`config.mk`:
```
export PLATFORM = asap7
export DESIGN_NAME = data_mem_lsu_flat
export DESIGN_NICKNAME = d
export VERILOG_FILES = /design/src/rtl/dmem_pkg.sv /design/src/rtl/data_mem_lsu_if.sv /design/src/rtl/dmem_extend.sv /design/src/rtl/data_mem_lsu.sv /design/src/flat_wrapper.sv
export SDC_FILE = /design/constraint.sdc
export NUM_CORES = 1
export LEC_CHECK = 0
export BUFFER_PORTS_ARGS = -buffer_cell BUFx2_ASAP7_75t_R
export CORE_ASPECT_RATIO = 0.7
export CORE_MARGIN = 1
export CORE_UTILIZATION = 50
export CORNER = WC
export DETAILED_ROUTE_END_ITERATION = 10
export MAX_ROUTING_LAYER = M5
export PLACE_DENSITY = 0.68
export REMOVE_ABC_BUFFERS = 1
export SETUP_SLACK_MARGIN = 50.0
export SLEW_MARGIN = 20
export SYNTH_ARGS = -nofsm -noshare
export SYNTH_HDL_FRONTEND = slang
export SYNTH_HIERARCHICAL = 1
export SYNTH_MINIMUM_KEEP_SIZE = 0
export SYNTH_SLANG_ARGS = --single-unit
```
`constraint.sdc`:
```
# times in ps, capacitances in fF
create_clock -name clk -period 1250 [get_ports clk]
set_clock_uncertainty 10 [all_clocks]
set_input_delay 62.5 -clock clk [delete_from_list [all_inputs] [get_ports clk]]
set_output_delay 62.5 -clock clk [all_outputs]
set_load 1 [all_outputs]
```
`src/rtl/dmem_pkg.sv`:
```
// dmem_pkg: shared types and helpers for the data memory / load-store unit.
//   size_e      : access size encoding (2'b11 is reserved and handled as a word)
//   state_e     : clear/run sequencer states
//   lane_mask   : byte-lane write enables for a given size and low address
//   is_misaligned, align_lo : misalignment detection and align-down of addr[1:0]
package dmem_pkg;

    typedef enum logic [1:0] {
        SZ_B = 2'b00,
        SZ_H = 2'b01,
        SZ_W = 2'b10
    } size_e;

    typedef enum logic {
        ST_CLEAR = 1'b0,
        ST_RUN   = 1'b1
    } state_e;

    function automatic logic [3:0] lane_mask(input logic [1:0] size, input logic [1:0] lo);
        logic [3:0] m;
        case (size)
            SZ_B: begin
                case (lo)
                    2'd0:    m = 4'b0001;
                    2'd1:    m = 4'b0010;
                    2'd2:    m = 4'b0100;
                    default: m = 4'b1000;
                endcase
            end
            SZ_H:    m = lo[1] ? 4'b1100 : 4'b0011;
            default: m = 4'b1111;
        endcase
        return m;
    endfunction

    function automatic logic is_misaligned(input logic [1:0] size, input logic [1:0] lo);
        logic r;
        case (size)
            SZ_B:    r = 1'b0;
            SZ_H:    r = lo[0];
            default: r = (lo != 2'b00);
        endcase
        return r;
    endfunction

    function automatic logic [1:0] align_lo(input logic [1:0] size, input logic [1:0] lo);
        logic [1:0] r;
        case (size)
            SZ_B:    r = lo;
            SZ_H:    r = {lo[1], 1'b0};
            default: r = 2'b00;
        endcase
        return r;
    endfunction

endpackage

```
`src/rtl/data_mem_lsu_if.sv`:
```
// data_mem_lsu_if: request/response bundle between the MEM stage and the data memory.
//   master drives : req, we, size, lu, aluout, store_data
//   slave drives  : ready, rvalid, read_data, wack, fault
interface data_mem_lsu_if #(
    parameter int unsigned ADDR_W = 32
);
    logic              req;
    logic              we;
    logic [1:0]        size;
    logic              lu;
    logic [ADDR_W-1:0] aluout;
    logic [31:0]       store_data;
    logic              ready;
    logic              rvalid;
    logic [31:0]       read_data;
    logic              wack;
    logic              fault;

    modport master (
        output req, we, size, lu, aluout, store_data,
        input  ready, rvalid, read_data, wack, fault
    );

    modport slave (
        input  req, we, size, lu, aluout, store_data,
        output ready, rvalid, read_data, wack, fault
    );
endinterface

```
`src/rtl/dmem_extend.sv`:
```
// dmem_extend: combinational load-lane extraction and sign/zero extension.
//   size      in  2  : access size (reserved 2'b11 behaves as word)
//   lu        in  1  : 1 = zero-extend, 0 = sign-extend
//   addr_lo   in  2  : byte offset within the word (already aligned for half/word)
//   raw       in  32 : full memory word
//   read_data out 32 : extended result
module dmem_extend
    import dmem_pkg::*;
(
    input  logic [1:0]  size,
    input  logic        lu,
    input  logic [1:0]  addr_lo,
    input  logic [31:0] raw,
    output logic [31:0] read_data
);

    logic [7:0]  b;
    logic [15:0] h;

    always_comb begin
        case (addr_lo)
            2'd0:    b = raw[7:0];
            2'd1:    b = raw[15:8];
            2'd2:    b = raw[23:16];
            default: b = raw[31:24];
        endcase
        h = addr_lo[1] ? raw[31:16] : raw[15:0];

        case (size)
            SZ_B:    read_data = lu ? {24'h0, b} : {{24{b[7]}}, b};
            SZ_H:    read_data = lu ? {16'h0, h} : {{16{h[15]}}, h};
            default: read_data = raw;
        endcase
    end

endmodule

```
`src/rtl/data_mem_lsu.sv`:
```
// data_mem_lsu: DEPTH x 32-bit data memory with byte/half/word load-store unit.
// After reset a sequencer zeroes every word (CLEAR) before accepting requests (RUN).
// Loads and stores complete with one-cycle latency; fully pipelined.
//   clk, rst      : clock, asynchronous active-high reset
//   bus (slave)   : req/we/size/lu/aluout/store_data in; ready/rvalid/read_data/wack/fault out
//   branch, zero  : branch control and ALU zero flag
//   pcsrc         : branch & zero (combinational, independent of reset)
// Optional macro DMEM_MISALIGN_TRAP_EN: misaligned accesses are suppressed and flagged
// on fault; otherwise they are aligned down and fault stays 0.
module data_mem_lsu
    import dmem_pkg::*;
#(
    parameter int unsigned DEPTH  = 32,
    parameter int unsigned ADDR_W = 32
) (
    input  logic           clk,
    input  logic           rst,
    data_mem_lsu_if.slave  bus,
    input  logic           branch,
    input  logic           zero,
    output logic           pcsrc
);

    localparam int unsigned IDX_W = $clog2(DEPTH);

    state_e            state_q, state_d;
    logic [IDX_W-1:0]  cnt_q, cnt_d;

    logic [31:0]       mem [DEPTH];

    logic [ADDR_W-1:0] addr;
    logic [IDX_W-1:0]  idx;
    logic [1:0]        lo;
    logic              drop;
    logic              accept;
    logic              unused_addr;

    logic              wr_en;
    logic [IDX_W-1:0]  wr_idx;
    logic [3:0]        wr_be;
    logic [31:0]       wr_data;

    logic              rvalid_q, wack_q;
    logic [31:0]       raw_q;
    logic [1:0]        sz_q;
    logic              lu_q;
    logic [1:0]        lo_q;

    assign pcsrc       = branch & zero;

    assign addr        = bus.aluout;
    assign idx         = addr[IDX_W+1:2];
    assign unused_addr = ^addr;
    assign accept      = (state_q == ST_RUN) && bus.req;
    assign bus.ready   = (state_q == ST_RUN);

`ifdef DMEM_MISALIGN_TRAP_EN
    assign lo   = addr[1:0];
    assign drop = is_misaligned(bus.size, addr[1:0]);
`else
    assign lo   = align_lo(bus.size, addr[1:0]);
    assign drop = 1'b0;
`endif

    // Clear sequencer
    always_ff @(posedge clk or posedge rst) begin
        if (rst) begin
            state_q <= ST_CLEAR;
            cnt_q   <= '0;
        end else begin
            state_q <= state_d;
            cnt_q   <= cnt_d;
        end
    end

    always_comb begin
        state_d = state_q;
        cnt_d   = cnt_q;
        if (state_q == ST_CLEAR) begin
            cnt_d = cnt_q + 1'b1;
            if (cnt_q == IDX_W'(DEPTH - 1)) begin
                state_d = ST_RUN;
            end
        end
    end

    // Single write port shared by the clear sequencer and stores. Store data is
    // replicated across lanes so the byte-enable mask alone picks the target lane.
    always_comb begin
        wr_en   = 1'b0;
        wr_idx  = idx;
        wr_be   = '0;
        case (bus.size)
            SZ_B:    wr_data = {4{bus.store_data[7:0]}};
            SZ_H:    wr_data = {2{bus.store_data[15:0]}};
            default: wr_data = bus.store_data;
        endcase
        if (state_q == ST_CLEAR) begin
            wr_en   = 1'b1;
            wr_idx  = cnt_q;
            wr_be   = '1;
            wr_data = '0;
        end else if (accept && bus.we && !drop) begin
            wr_en = 1'b1;
            wr_be = lane_mask(bus.size, lo);
        end
    end

    always_ff @(posedge clk) begin
        if (wr_en) begin
            for (int unsigned b = 0; b < 4; b++) begin
                if (wr_be[b]) begin
                    mem[wr_idx][8*b +: 8] <= wr_data[8*b +: 8];
                end
            end
        end
    end

    // Load capture: the raw word and access attributes are held until the next
    // load, so read_data stays stable between rvalid pulses. A store at edge N is
    // already in mem when a load at edge N+1 samples it.
    always_ff @(posedge clk or posedge rst) begin
        if (rst) begin
            rvalid_q <= 1'b0;
            wack_q   <= 1'b0;
            raw_q    <= '0;
            sz_q     <= '0;
            lu_q     <= 1'b0;
            lo_q     <= '0;
        end else begin
            rvalid_q <= accept && !bus.we;
            wack_q   <= accept && bus.we;
            if (accept && !bus.we) begin
                raw_q <= drop ? '0 : mem[idx];
                sz_q  <= bus.size;
                lu_q  <= bus.lu;
                lo_q  <= lo;
            end
        end
    end

`ifdef DMEM_MISALIGN_TRAP_EN
    logic fault_q;
    always_ff @(posedge clk or posedge rst) begin
        if (rst) begin
            fault_q <= 1'b0;
        end else begin
            fault_q <= accept && drop;
        end
    end
    assign bus.fault = fault_q;
`else
    assign bus.fault = 1'b0;
`endif

    assign bus.rvalid = rvalid_q;
    assign bus.wack   = wack_q;

    dmem_extend u_extend (
        .size      (sz_q),
        .lu        (lu_q),
        .addr_lo   (lo_q),
        .raw       (raw_q),
        .read_data (bus.read_data)
    );

endmodule
```
`src/flat_wrapper.sv`:
```
// flat-port wrapper written by rule: the top's interface ports become plain ports
module data_mem_lsu_flat import dmem_pkg::*;
#(
    parameter int unsigned DEPTH  = 32,
    parameter int unsigned ADDR_W = 32
)
  (clk, rst, branch, zero, pcsrc, bus_req, bus_we, bus_size, bus_lu, bus_aluout, bus_store_data, bus_ready, bus_rvalid, bus_read_data, bus_wack, bus_fault);
  data_mem_lsu_if #(.ADDR_W(ADDR_W)) bus_i ();
  input  logic clk;
  input  logic rst;
  input  logic branch;
  input  logic zero;
  output logic pcsrc;
  input wire logic [$bits(bus_i.req)-1:0] bus_req;
  input wire logic [$bits(bus_i.we)-1:0] bus_we;
  input wire logic [$bits(bus_i.size)-1:0] bus_size;
  input wire logic [$bits(bus_i.lu)-1:0] bus_lu;
  input wire logic [$bits(bus_i.aluout)-1:0] bus_aluout;
  input wire logic [$bits(bus_i.store_data)-1:0] bus_store_data;
  output wire logic [$bits(bus_i.ready)-1:0] bus_ready;
  output wire logic [$bits(bus_i.rvalid)-1:0] bus_rvalid;
  output wire logic [$bits(bus_i.read_data)-1:0] bus_read_data;
  output wire logic [$bits(bus_i.wack)-1:0] bus_wack;
  output wire logic [$bits(bus_i.fault)-1:0] bus_fault;
  assign bus_i.req = bus_req;
  assign bus_i.we = bus_we;
  assign bus_i.size = bus_size;
  assign bus_i.lu = bus_lu;
  assign bus_i.aluout = bus_aluout;
  assign bus_i.store_data = bus_store_data;
  assign bus_ready = bus_i.ready;
  assign bus_rvalid = bus_i.rvalid;
  assign bus_read_data = bus_i.read_data;
  assign bus_wack = bus_i.wack;
  assign bus_fault = bus_i.fault;
  data_mem_lsu #(.DEPTH(DEPTH), .ADDR_W(ADDR_W)) u_core (.clk(clk), .rst(rst), .bus(bus_i), .branch(branch), .zero(zero), .pcsrc(pcsrc));
endmodule
```
Yosys cells after proc, flatten, opt, wreduce, memory -nomap -nowiden
Memories as Yosys holds them, arrays and structs flattened. A register that Yosys moved wholly into a read port is not among the register bits.
Index checks and enable logic that the tools add are counted.
Widths: inputs -> output; s select.

storage, ports and cells
  register bits after elaboration = 13
  bits in latches = 0
  bits in writable memories = 1024
  ROM bits = 0
  bits of input ports = 73
  output and inout bits = 37
  memories kept = 1

cells by class
  add/sub/neg operators = 1
  multiply operators = 0
  div/mod/pow operators = 0
  magnitude comparators = 0
  equality and inequality tests = 7
  shifts and indexed selects = 0
  multiplexer cells = 30
  bitwise logic cells = 1
  reductions and logical operators = 8

memories
  memory      depth  bits a word  rd ports  clocked after Yosys merged registers in  write ports  line                text
  u_core.mem  32     32           1         1                                        1            data_mem_lsu.sv:29  logic [31:0] mem [DEPTH];

operator list
  operator             count
  $pmux 32 s2          2
  $mux 32              3
  $pmux 8 s3           1
  $mux 1               16
  $mux 16              1
  $mux 4               3
  $pmux 4 s3           1
  $eq 2x1->1 const B   4
  $logic_not 2->1      4
  $pmux 4 s2           1
  $add 5x1->5 const B  1
  $eq 5x5->1 const B   1
  $mux 5               1
  $eq 2x2->1 const B   2
  $pmux 2 s2           1
  $logic_and 1x1->1    3
  $and 1x1->1          1
  $logic_not 1->1      1

Depth between registers and ports, before layout
Gate-level depths: netlist of run 1.

  word-level depth = 10
  mapped depth = 11
  mapped depth without buffers = 6

Hierarchy
The synthesis of run 1 kept the hierarchy.

modules (own cells, without submodules)
  module        instances  cells each  area each (um^2)  seq. area each (um^2)
  data_mem_lsu  1          5692        740.270           315.657
  dmem_extend   1          127         13.997            0.000

Least setup slack after synthesis of run 1
Ideal clock, no wire load.

  path kind = register -> register
  from = register u_core.state_q, in the netlist u_core/bus.ready
  to = memory u_core.mem[23][29]
  setup time = 28.3 ps
  arrival time = 478.5 ps
  setup slack = 733.2 ps
  stages on the path, launching flop included = 10
  buffers on the path = 4
  period minus slack after synthesis = 516.8 ps
  path through = DFFASRHQNx1 > BUFx2 > OR3x1 > AND2x4 > BUFx12f > OR4x1 > BUFx6f > BUFx12f > NAND2x1 > OA21x2

between the ends
  longest elaborated chain between the ends = 7
  elaborated cells on any way between the ends = 11
  classes of those cells = mux (9); reduce/logical (2)

RTL lines
  what                          line                 text
  start, declared               data_mem_lsu.sv:26   state_e state_q, state_d;
  start signal, assigned        data_mem_lsu.sv:71   state_q <= state_d;
  $logic_and 1x1->1             data_mem_lsu.sv:54   assign accept = (state_q == ST_RUN) && bus.req;
  $logic_and 1x1->1             data_mem_lsu.sv:103  end else if (accept && bus.we && !drop) begin
  $mux 4                        data_mem_lsu.sv:103
  $mux 4                        data_mem_lsu.sv:98   if (state_q == ST_CLEAR) begin
  $mux 1                        data_mem_lsu.sv:112  if (wr_be[b]) begin
  $mux 1                        data_mem_lsu.sv:110  if (wr_en) begin
  $mux 1 (implied by the code)  data_mem_lsu.sv:113  mem[wr_idx][8*b +: 8] <= wr_data[8*b +: 8];
  end, declared                 data_mem_lsu.sv:29

Parallel ways exist; a longest one is shown, timed or not.

Worst setup path in the final report of run 1
  from = register u_core.lo_q[1]
  to = output bus_read_data[16]

between the ends
  longest elaborated chain between the ends = 4
  elaborated cells on any way between the ends = 8
  classes of those cells = eq/ne (2); mux (5); reduce/logical (1)

RTL lines
  what                                      line                 text
  start, declared                           data_mem_lsu.sv:47   logic [1:0] lo_q;
  start signal, assigned                    data_mem_lsu.sv:137  lo_q <= lo;
  $eq 2x2->1, or another cell as far along  dmem_extend.sv:21    case (addr_lo)
  $pmux 8 s3                                dmem_extend.sv:21
  $mux 32                                   dmem_extend.sv:30    SZ_B: read_data = lu ? {24'h0, b} : {{24{b[7]}}, b};
  $pmux 32 s2 (*)                           dmem_extend.sv:29    case (size)
  end, declared                             flat_wrapper.sv:22   output wire logic [$bits(bus_i.read_data)-1:0] bus_read_data;

Every way passes the cells marked *; elsewhere a longest branch is shown, timed or not.

==> run metrics, run 1 <==
Pre-Repair DR Iteration Count 4; status finished, final reports clean; ant diodes 0; data arrival time of the critical path 745 ps; Initial Utilization 0.502; actual transition at the worst max-transition pin 266 ps; Sink Count 1069; global-route M4 utilization 0.0289; DRC violations left 0; maximum number of pins on one net before global-route repair 76; RSZ-0062 raised after global routing false; count of antenna-violating nets left after detailed routing 0; final worst-path setup slack 433 ps; cell area after layout 755 µm²; x dimension of the die 48.4 µm; final hold violations 0; total setup violations reported at the end of the flow 0; Post-Route WL 17000 µm; sum of negative setup slack 0 ps; worst-case vdd ir drop 1.43 mV; Crit Reg-Reg Startpoint u_core/bus.ready; vias in the first global route 41700; clock latency on the worst-skew pair 130 ps; power consumption 1.83 mW; Critical Path Fanout Max 23; register-to-register setup slack 487 ps; number of fillers in the final layout 7439; Iteration-0 DRC Markers 1335; Resized cells post-CTS 0; H-tree depth reported by CTS 2; count of different cell masters after synthesis 41; type of element launching the critical path register; number of top-level pins 110; GR Util M2 0.307; Layout Area Growth over Synthesis 0.0928%; critical path type register to output port; required arrival time at the worst endpoint 1178 ps; area of the mapped netlist 754 µm²; Via density 8.55; area of the core region 1500 µm²; #FFs+latches synth 1069; Net count, final 5587; Critical Path End bus_read_data[16]; count of final max-slew check failures 0; number of buffers on the longest clock path 3; power density relative to cell area 2420 nW/µm²; fraction of layout cells with a size suffix above 1 0.210; M3 Resource Use GR 0.223; placed cells 5709; Die Y-Extent 34.5 µm; synthesized netlist cell count 5819; CTS tree built; grt total ovfl 0; reg2reg path depth 8; clock tree root driver cell BUFx16f_ASAP7_75t_R; largest stage delay on the critical path 133 ps; sequential element share of the synthesized area 0.418; slowest stage cell, crit path INVx1_ASAP7_75t_R; Final GP Congestion 0.659; Die ar. 1670 µm²; final critical delay including setup and external delays 817 ps; first-pass GRT wire length 24800 µm; CP Cell Sequence INVx1 > INVx1 > OR3x1 > OA211x2 > AO221x1 > BUFx2; Lkg Pwr 9560 nW; Critical Path Start u_core/lo_q[1]; vias 50100; Buffers on Ports 83; count of non-filler cells in the finished layout 5859; GRT Max-Usage Layer M2; most used flip-flop cell after synthesis DFFHQNx1_ASAP7_75t_R; kind of path behind the tightest hold check input pin to register; placed standard-cell area 718 µm²; number of clock buffers inserted by TritonCTS 54; tightest slew margin relative to the limit 0.167; share of flip-flops with an asynchronous set or reset after synthesis 0.0421; overall routing resource usage 0.153; max cap viols 0; fin crit share 0.654; destination of the worst register-to-register timing path u_core/mem[24][4]; Avg WL per Cell 2.91 µm; Row Count 120; Achievable Freq 1220 MHz; Reg clk slew, reported paths 23 ps; Setup WS pre-CTS 423 ps; detailed placer's ending HPWL 10700 µm; Post-Synthesis Mean Instance Area 0.130 µm²; Yosys warning count 34; capturing element type of the critical path output port; most repeated library cell on the critical path INVx1_ASAP7_75t_R
metrics by stage:
step | util | hold WS, ps
global route | 0.502 | 3.94
CTS | 0.498 | 1.77
finish | 0.502 | 14.7
detailed placement | 0.478 | 67.9
floorplan | - | 65.0
global placement | 0.477 | 67.1
synthesized netlist by cell type, types with 2 or more instances:
library cell / number / area [µm²]
BUFx6f_ASAP7_75t_R: 78 / 11.4
OA21x2_ASAP7_75t_R: 342 / 34.9
INVx2_ASAP7_75t_R: 4 / 0.233
AO21x1_ASAP7_75t_R: 697 / 61.0
DFFASRHQNx1_ASAP7_75t_R: 45 / 17.1
OR3x1_ASAP7_75t_R: 31 / 2.71
AO211x2_ASAP7_75t_R: 4 / 0.933
BUFx3_ASAP7_75t_R: 142 / 12.4
NOR2x1_ASAP7_75t_R: 609 / 53.3
AO33x2_ASAP7_75t_R: 116 / 16.9
OR4x1_ASAP7_75t_R: 153 / 15.6
NAND2x1_ASAP7_75t_R: 1156 / 101
AOI22x1_ASAP7_75t_R: 2 / 0.292
AND3x1_ASAP7_75t_R: 54 / 4.72
BUFx2_ASAP7_75t_R: 315 / 23.0
OAI21x1_ASAP7_75t_R: 74 / 8.63
AO21x2_ASAP7_75t_R: 2 / 0.204
AND3x4_ASAP7_75t_R: 2 / 0.408
AOI21x1_ASAP7_75t_R: 8 / 0.933
AO22x1_ASAP7_75t_R: 17 / 2.23
AO32x1_ASAP7_75t_R: 3 / 0.350
AND5x1_ASAP7_75t_R: 29 / 3.38
OA211x2_ASAP7_75t_R: 299 / 34.9
AND2x2_ASAP7_75t_R: 60 / 5.25
NOR2x2_ASAP7_75t_R: 4 / 0.583
BUFx12f_ASAP7_75t_R: 31 / 8.14
XNOR2x2_ASAP7_75t_R: 3 / 0.481
OR2x2_ASAP7_75t_R: 17 / 1.49
BUFx4f_ASAP7_75t_R: 40 / 4.67
AO221x1_ASAP7_75t_R: 28 / 4.08
INVx1_ASAP7_75t_R: 342 / 15.0
OA31x2_ASAP7_75t_R: 4 / 0.875
AND4x1_ASAP7_75t_R: 77 / 7.86
DFFHQNx1_ASAP7_75t_R: 1024 / 299
power by group:
group | switching (mW) | total, mW | leakage (nW) | internal [mW]
clock | 0.276 | 0.689 | 659 | 0.412
combinational | 0.128 | 0.245 | 6150 | 0.111
sequential | 0.0306 | 0.892 | 2760 | 0.858
total | 0.435 | 1.83 | 9560 | 1.38
area by class of cell:
type / count / area (µm²) / area share
Tap cell: 301 / 8.78 / 0.0116
Multi-Input combinational cell: 3796 / 364 / 0.482
Clock buffer: 91 / 29.5 / 0.0390
Sequential cell: 1069 / 316 / 0.418
Inverter: 346 / 15.3 / 0.0203
Timing Repair Buffer: 201 / 19.0 / 0.0251
Tie cell: 46 / 2.01 / 0.00267
Clock inverter: 9 / 1.01 / 0.00133
per-layer routing:
layer  routed length (µm)  vias to the layer above
M1                      -                    18900
M2                   7130                    28000
M3                   7680                     3003
M4                   1810                      279
M5                    423                        0
M6                      0                        0
M7                      0                        -
flip-flops by register name (all words and copies together), names as in the netlist:
signal / count
u_core/raw_q: 32
u_core/cnt_q: 5
u_core/lu_q: 1
u_core/bus.wack: 1
u_core/mem: 1024
u_core/sz_q: 2
u_core/bus.ready: 1
u_core/lo_q: 2
u_core/bus.rvalid: 1
critical path: cells and delay by family (launching register included):
| kind | cells | cell delay, ps |
|---|---|---|
| compound gates | 2 | 186 |
| flops | 1 | 86 |
| simple gates | 1 | 73 |
| buf+inv | 3 | 265 |
cells by family (layout without fill, tap and decap cells):
| kind of cell | count (synthesis) | after routing | synth area share |
|---|---|---|---|
| AND/OR/NAND/NOR | 2196 | 2196 | 0.261 |
| AO/OA/AOI/OAI | 1596 | 1596 | 0.220 |
| flip-flops | 1069 | 1069 | 0.418 |
| buffers and inverters | 952 | 647 | 0.0991 |
| XOR/XNOR | 4 | 4 | 0.000851 |
| other | 2 | 46 | 0.000116 |
worst min-delay path by stage:
stage	slack [ps]	from	cells past startpoint	end
detailed placement	68	u_core/mem[5][12]	1	u_core/mem[5][12]
global route	4	bus_aluout[0]	4	u_core/lo_q[0]
global placement	67	u_core/mem[20][10]	1	u_core/mem[20][10]
floorplan	65	u_core/mem[20][10]	1	u_core/mem[20][10]
CTS	2	bus_aluout[0]	4	u_core/lo_q[0]
finish	15	bus_aluout[0]	4	u_core/lo_q[0]
cell usage in the layout (no fill, tap or decap), types with 60 or more instances in the layout:
| cell type | count |
|---|---|
| AND2x2_ASAP7_75t_R | 60 |
| OA211x2_ASAP7_75t_R | 299 |
| OA21x2_ASAP7_75t_R | 342 |
| BUFx2_ASAP7_75t_R | 134 |
| AO21x1_ASAP7_75t_R | 696 |
| OAI21x1_ASAP7_75t_R | 74 |
| NOR2x1_ASAP7_75t_R | 609 |
| AO33x2_ASAP7_75t_R | 116 |
| DFFHQNx1_ASAP7_75t_R | 1024 |
| NAND2x1_ASAP7_75t_R | 1156 |
| OR4x1_ASAP7_75t_R | 153 |
| INVx1_ASAP7_75t_R | 339 |
| AND4x1_ASAP7_75t_R | 77 |
repair_timing:
item,in CTS,in global routing
endpoints found under the hold margin,29,0
hold buffers,8,0
setup buffers,0,0
Note: power is estimated with default switching activity, not from simulation.
==> run 2: changes to the inputs <==
==> constraint.sdc (replaced) <==
# times in ps, capacitances in fF
create_clock -name clk -period 770 [get_ports clk]
set_clock_uncertainty 10 [all_clocks]
set_input_delay 38.5 -clock clk [delete_from_list [all_inputs] [get_ports clk]]
set_output_delay 38.5 -clock clk [all_outputs]
set_load 1 [all_outputs]
==> run 2 against run 1 <==
Effect of this change:
- non-clock buffer count is 95 higher
- critical path depth grew 1
- register-to-register slack got worse by 420 ps
- sequential power increased by 63%
- utilization up 0.53 points
==> run metrics, run 2 (synthesis results as in run 1) <==
number of fillers in the final layout 7425 (-0.19%); data arrival time of the critical path 817 ps (+73 ps); Avg WL per Cell 2.89 µm (-0.55%); most repeated library cell on the critical path NOR2x1_ASAP7_75t_R; Lkg Pwr 9750 nW (+2.0%); ant diodes 0 (unchanged); vias in the first global route 41700 (-0.026%); RSZ-0062 raised after global routing false; critical path type register to register; Row Count 120 (unchanged); fraction of layout cells with a size suffix above 1 0.224 (+0.0138); Achievable Freq 1420 MHz; Sink Count 1069 (unchanged); number of clock buffers inserted by TritonCTS 54 (unchanged); first-pass GRT wire length 25000 µm (+0.56%); register-to-register setup slack 64 ps (-424 ps); x dimension of the die 48.4 µm (unchanged); origin of the worst min-delay path bus_aluout[0]; area occupied by multi-input gates 364 µm² (about the same); capturing element type of the critical path register; detailed placer's ending HPWL 11100 µm (+3.5%); Post-Route WL 17200 µm (+1.1%); Final GP Congestion 0.684 (+3.8%); worst-case vdd ir drop 2.19 mV (+52%); Layout Area Growth over Synthesis 1.16%; reg2reg path depth 7 (-1); count of final max-slew check failures 0 (unchanged); destination of the worst register-to-register timing path u_core/mem[14][13]; Iteration-0 DRC Markers 1308 (-2.0%); CP Cell Sequence BUFx2 > NAND2x1 > OA31x2 > NOR2x1 > AND3x1 > NOR2x1 > AO21x1; count of antenna-violating nets left after detailed routing 0 (unchanged); final critical delay including setup and external delays 706 ps; clock tree root driver cell BUFx16f_ASAP7_75t_R; max reg flops 1024 (unchanged); Largest Register u_core/mem; Crit Reg-Reg Startpoint u_core/bus.ready; H-tree depth reported by CTS 2 (unchanged); Reg clk slew, reported paths 25 ps (+2 ps); power density relative to cell area 3860 nW/µm² (+60%); final worst-path setup slack 63.6 ps (-369 ps); DRC violations left 0 (unchanged); number of cells traversed by the worst hold path 5 (+1); final hold violations 0 (unchanged); Die ar. 1670 µm² (unchanged); Critical Path Fanout Max 19 (-17%); actual transition at the worst max-transition pin 258 ps (-8.12 ps); type of element launching the critical path register; kind of path behind the tightest hold check input pin to register; minimum hold slack 12.4 ps (-2.24 ps); required arrival time at the worst endpoint 881 ps (-297 ps); clock latency on the worst-skew pair 129 ps (about the same); fin crit share 0.917; Pre-Repair DR Iteration Count 7 (+3); status finished, final reports clean; largest stage delay on the critical path 158 ps (+25 ps); Setup WS pre-CTS 81.4 ps (-342 ps); most common library cell in the layout ignoring fill and taps NAND2x1_ASAP7_75t_R; Die Y-Extent 34.5 µm (unchanged); grt total ovfl 0 (unchanged); registers with the highest flip-flop counts u_core/mem: 1024 flops, u_core/raw_q: 32 flops, u_core/cnt_q: 5 flops; vias 50100 (+0.11%); maximum number of pins on one net before global-route repair 79 (+3.9%); tightest slew margin relative to the limit 0.193 (+0.0254); Initial Utilization 0.502 (unchanged); number of buffers on the longest clock path 3 (unchanged); Buffers on Ports 83 (unchanged); Via density 8.42 (-1.5%); total setup violations reported at the end of the flow 0 (unchanged); max cap viols 0 (unchanged); Net count, final 5682 (+1.7%); highest-count cells in the layout ignoring fill and taps 1156 x NAND2x1_ASAP7_75t_R, 1024 x DFFHQNx1_ASAP7_75t_R, 696 x AO21x1_ASAP7_75t_R; number of top-level pins 110 (unchanged); area of the core region 1500 µm² (unchanged); overall routing resource usage 0.155 (+0.00153); area used by sequential logic in the layout 316 µm² (unchanged); slowest stage cell, crit path AND3x1_ASAP7_75t_R; destination of the worst hold path u_core/lo_q[0]; CTS tree built; buffer count from post-CTS setup fixing 0 (unchanged)
==> run 2: cell types whose count changed in the layout (fill, tap and decap cells not counted), sizes merged <==
cell / change
BUF: +92
INV: +2
==> run 2: repair_timing <==
item	in CTS	in global routing
gates resized for setup	1	3
endpoints found under the hold margin	26	0
setup endpoints to repair	1	15
cloned	0	0
hold buffers	14	0
==> run 2: power breakdown <==
group	switching (mW)	internal (mW)
Clock	0.450	0.652
Combinational	0.209	0.183
Sequential	0.0498	1.39
==> run 2: area by class of cell <==
| cell class | instances | area share |
|---|---|---|
| inverters | 346 | 0.0201 |
| clock buffers | 88 | 0.0375 |
| flip-flops and latches | 1069 | 0.414 |
| repair buffers | 296 | 0.0361 |
| multi-input cells | 3796 | 0.477 |
| clock inverters | 11 | 0.00157 |
| well taps | 301 | 0.0115 |
| tie cells | 46 | 0.00264 |
==> run 2: worst max path at each step <==
stage	from	to	slack [ps]	depth (start not counted)
after detailed placement	u_core/bus.ready	u_core/mem[13][11]	81	7
after global routing	u_core/lo_q[0]	bus_read_data[8]	52	7
after global placement	bus_aluout[3]	u_core/mem[13][20]	88	9
after CTS	u_core/lo_q[0]	bus_read_data[9]	62	7
after floorplan	bus_aluout[2]	u_core/mem[15][15]	-350	5
final	u_core/bus.ready	u_core/mem[14][13]	64	7
==> run 2: metrics by stage <==
step | cell area (µm²) | instances | power, mW | util | setup TNS [ps]
floorplan | 697 | 5257 | 1.78 | - | -94381
global placement | 723 | 5775 | 1.87 | 0.481 | 0
detailed placement | 725 | 5792 | 1.87 | 0.482 | 0
CTS | 756 | 5905 | 2.94 | 0.503 | 0
global route | 763 | 5953 | 3.01 | 0.508 | 0
finish | 763 | 5953 | 2.95 | 0.508 | 0
==> run 2: critical path, delay by kind of cell, from the launching register on <==
| family | cells | cell delay [ps] |
|---|---|---|
| DFF | 1 | 137 |
| AOI/OAI and AO/OA | 2 | 125 |
| and+or+nand+nor | 4 | 328 |
| buffers and inverters | 1 | 85 |
==> run 2: per-layer routing <==
metal,GRT usage,vias up,routed length (µm)
M7,-,-,0
M6,-,0,0
M5,0.0217,0,471
M4,0.0245,283,1830
M3,0.228,3015,7820
M2,0.309,27800,7100
M1,-,19000,-
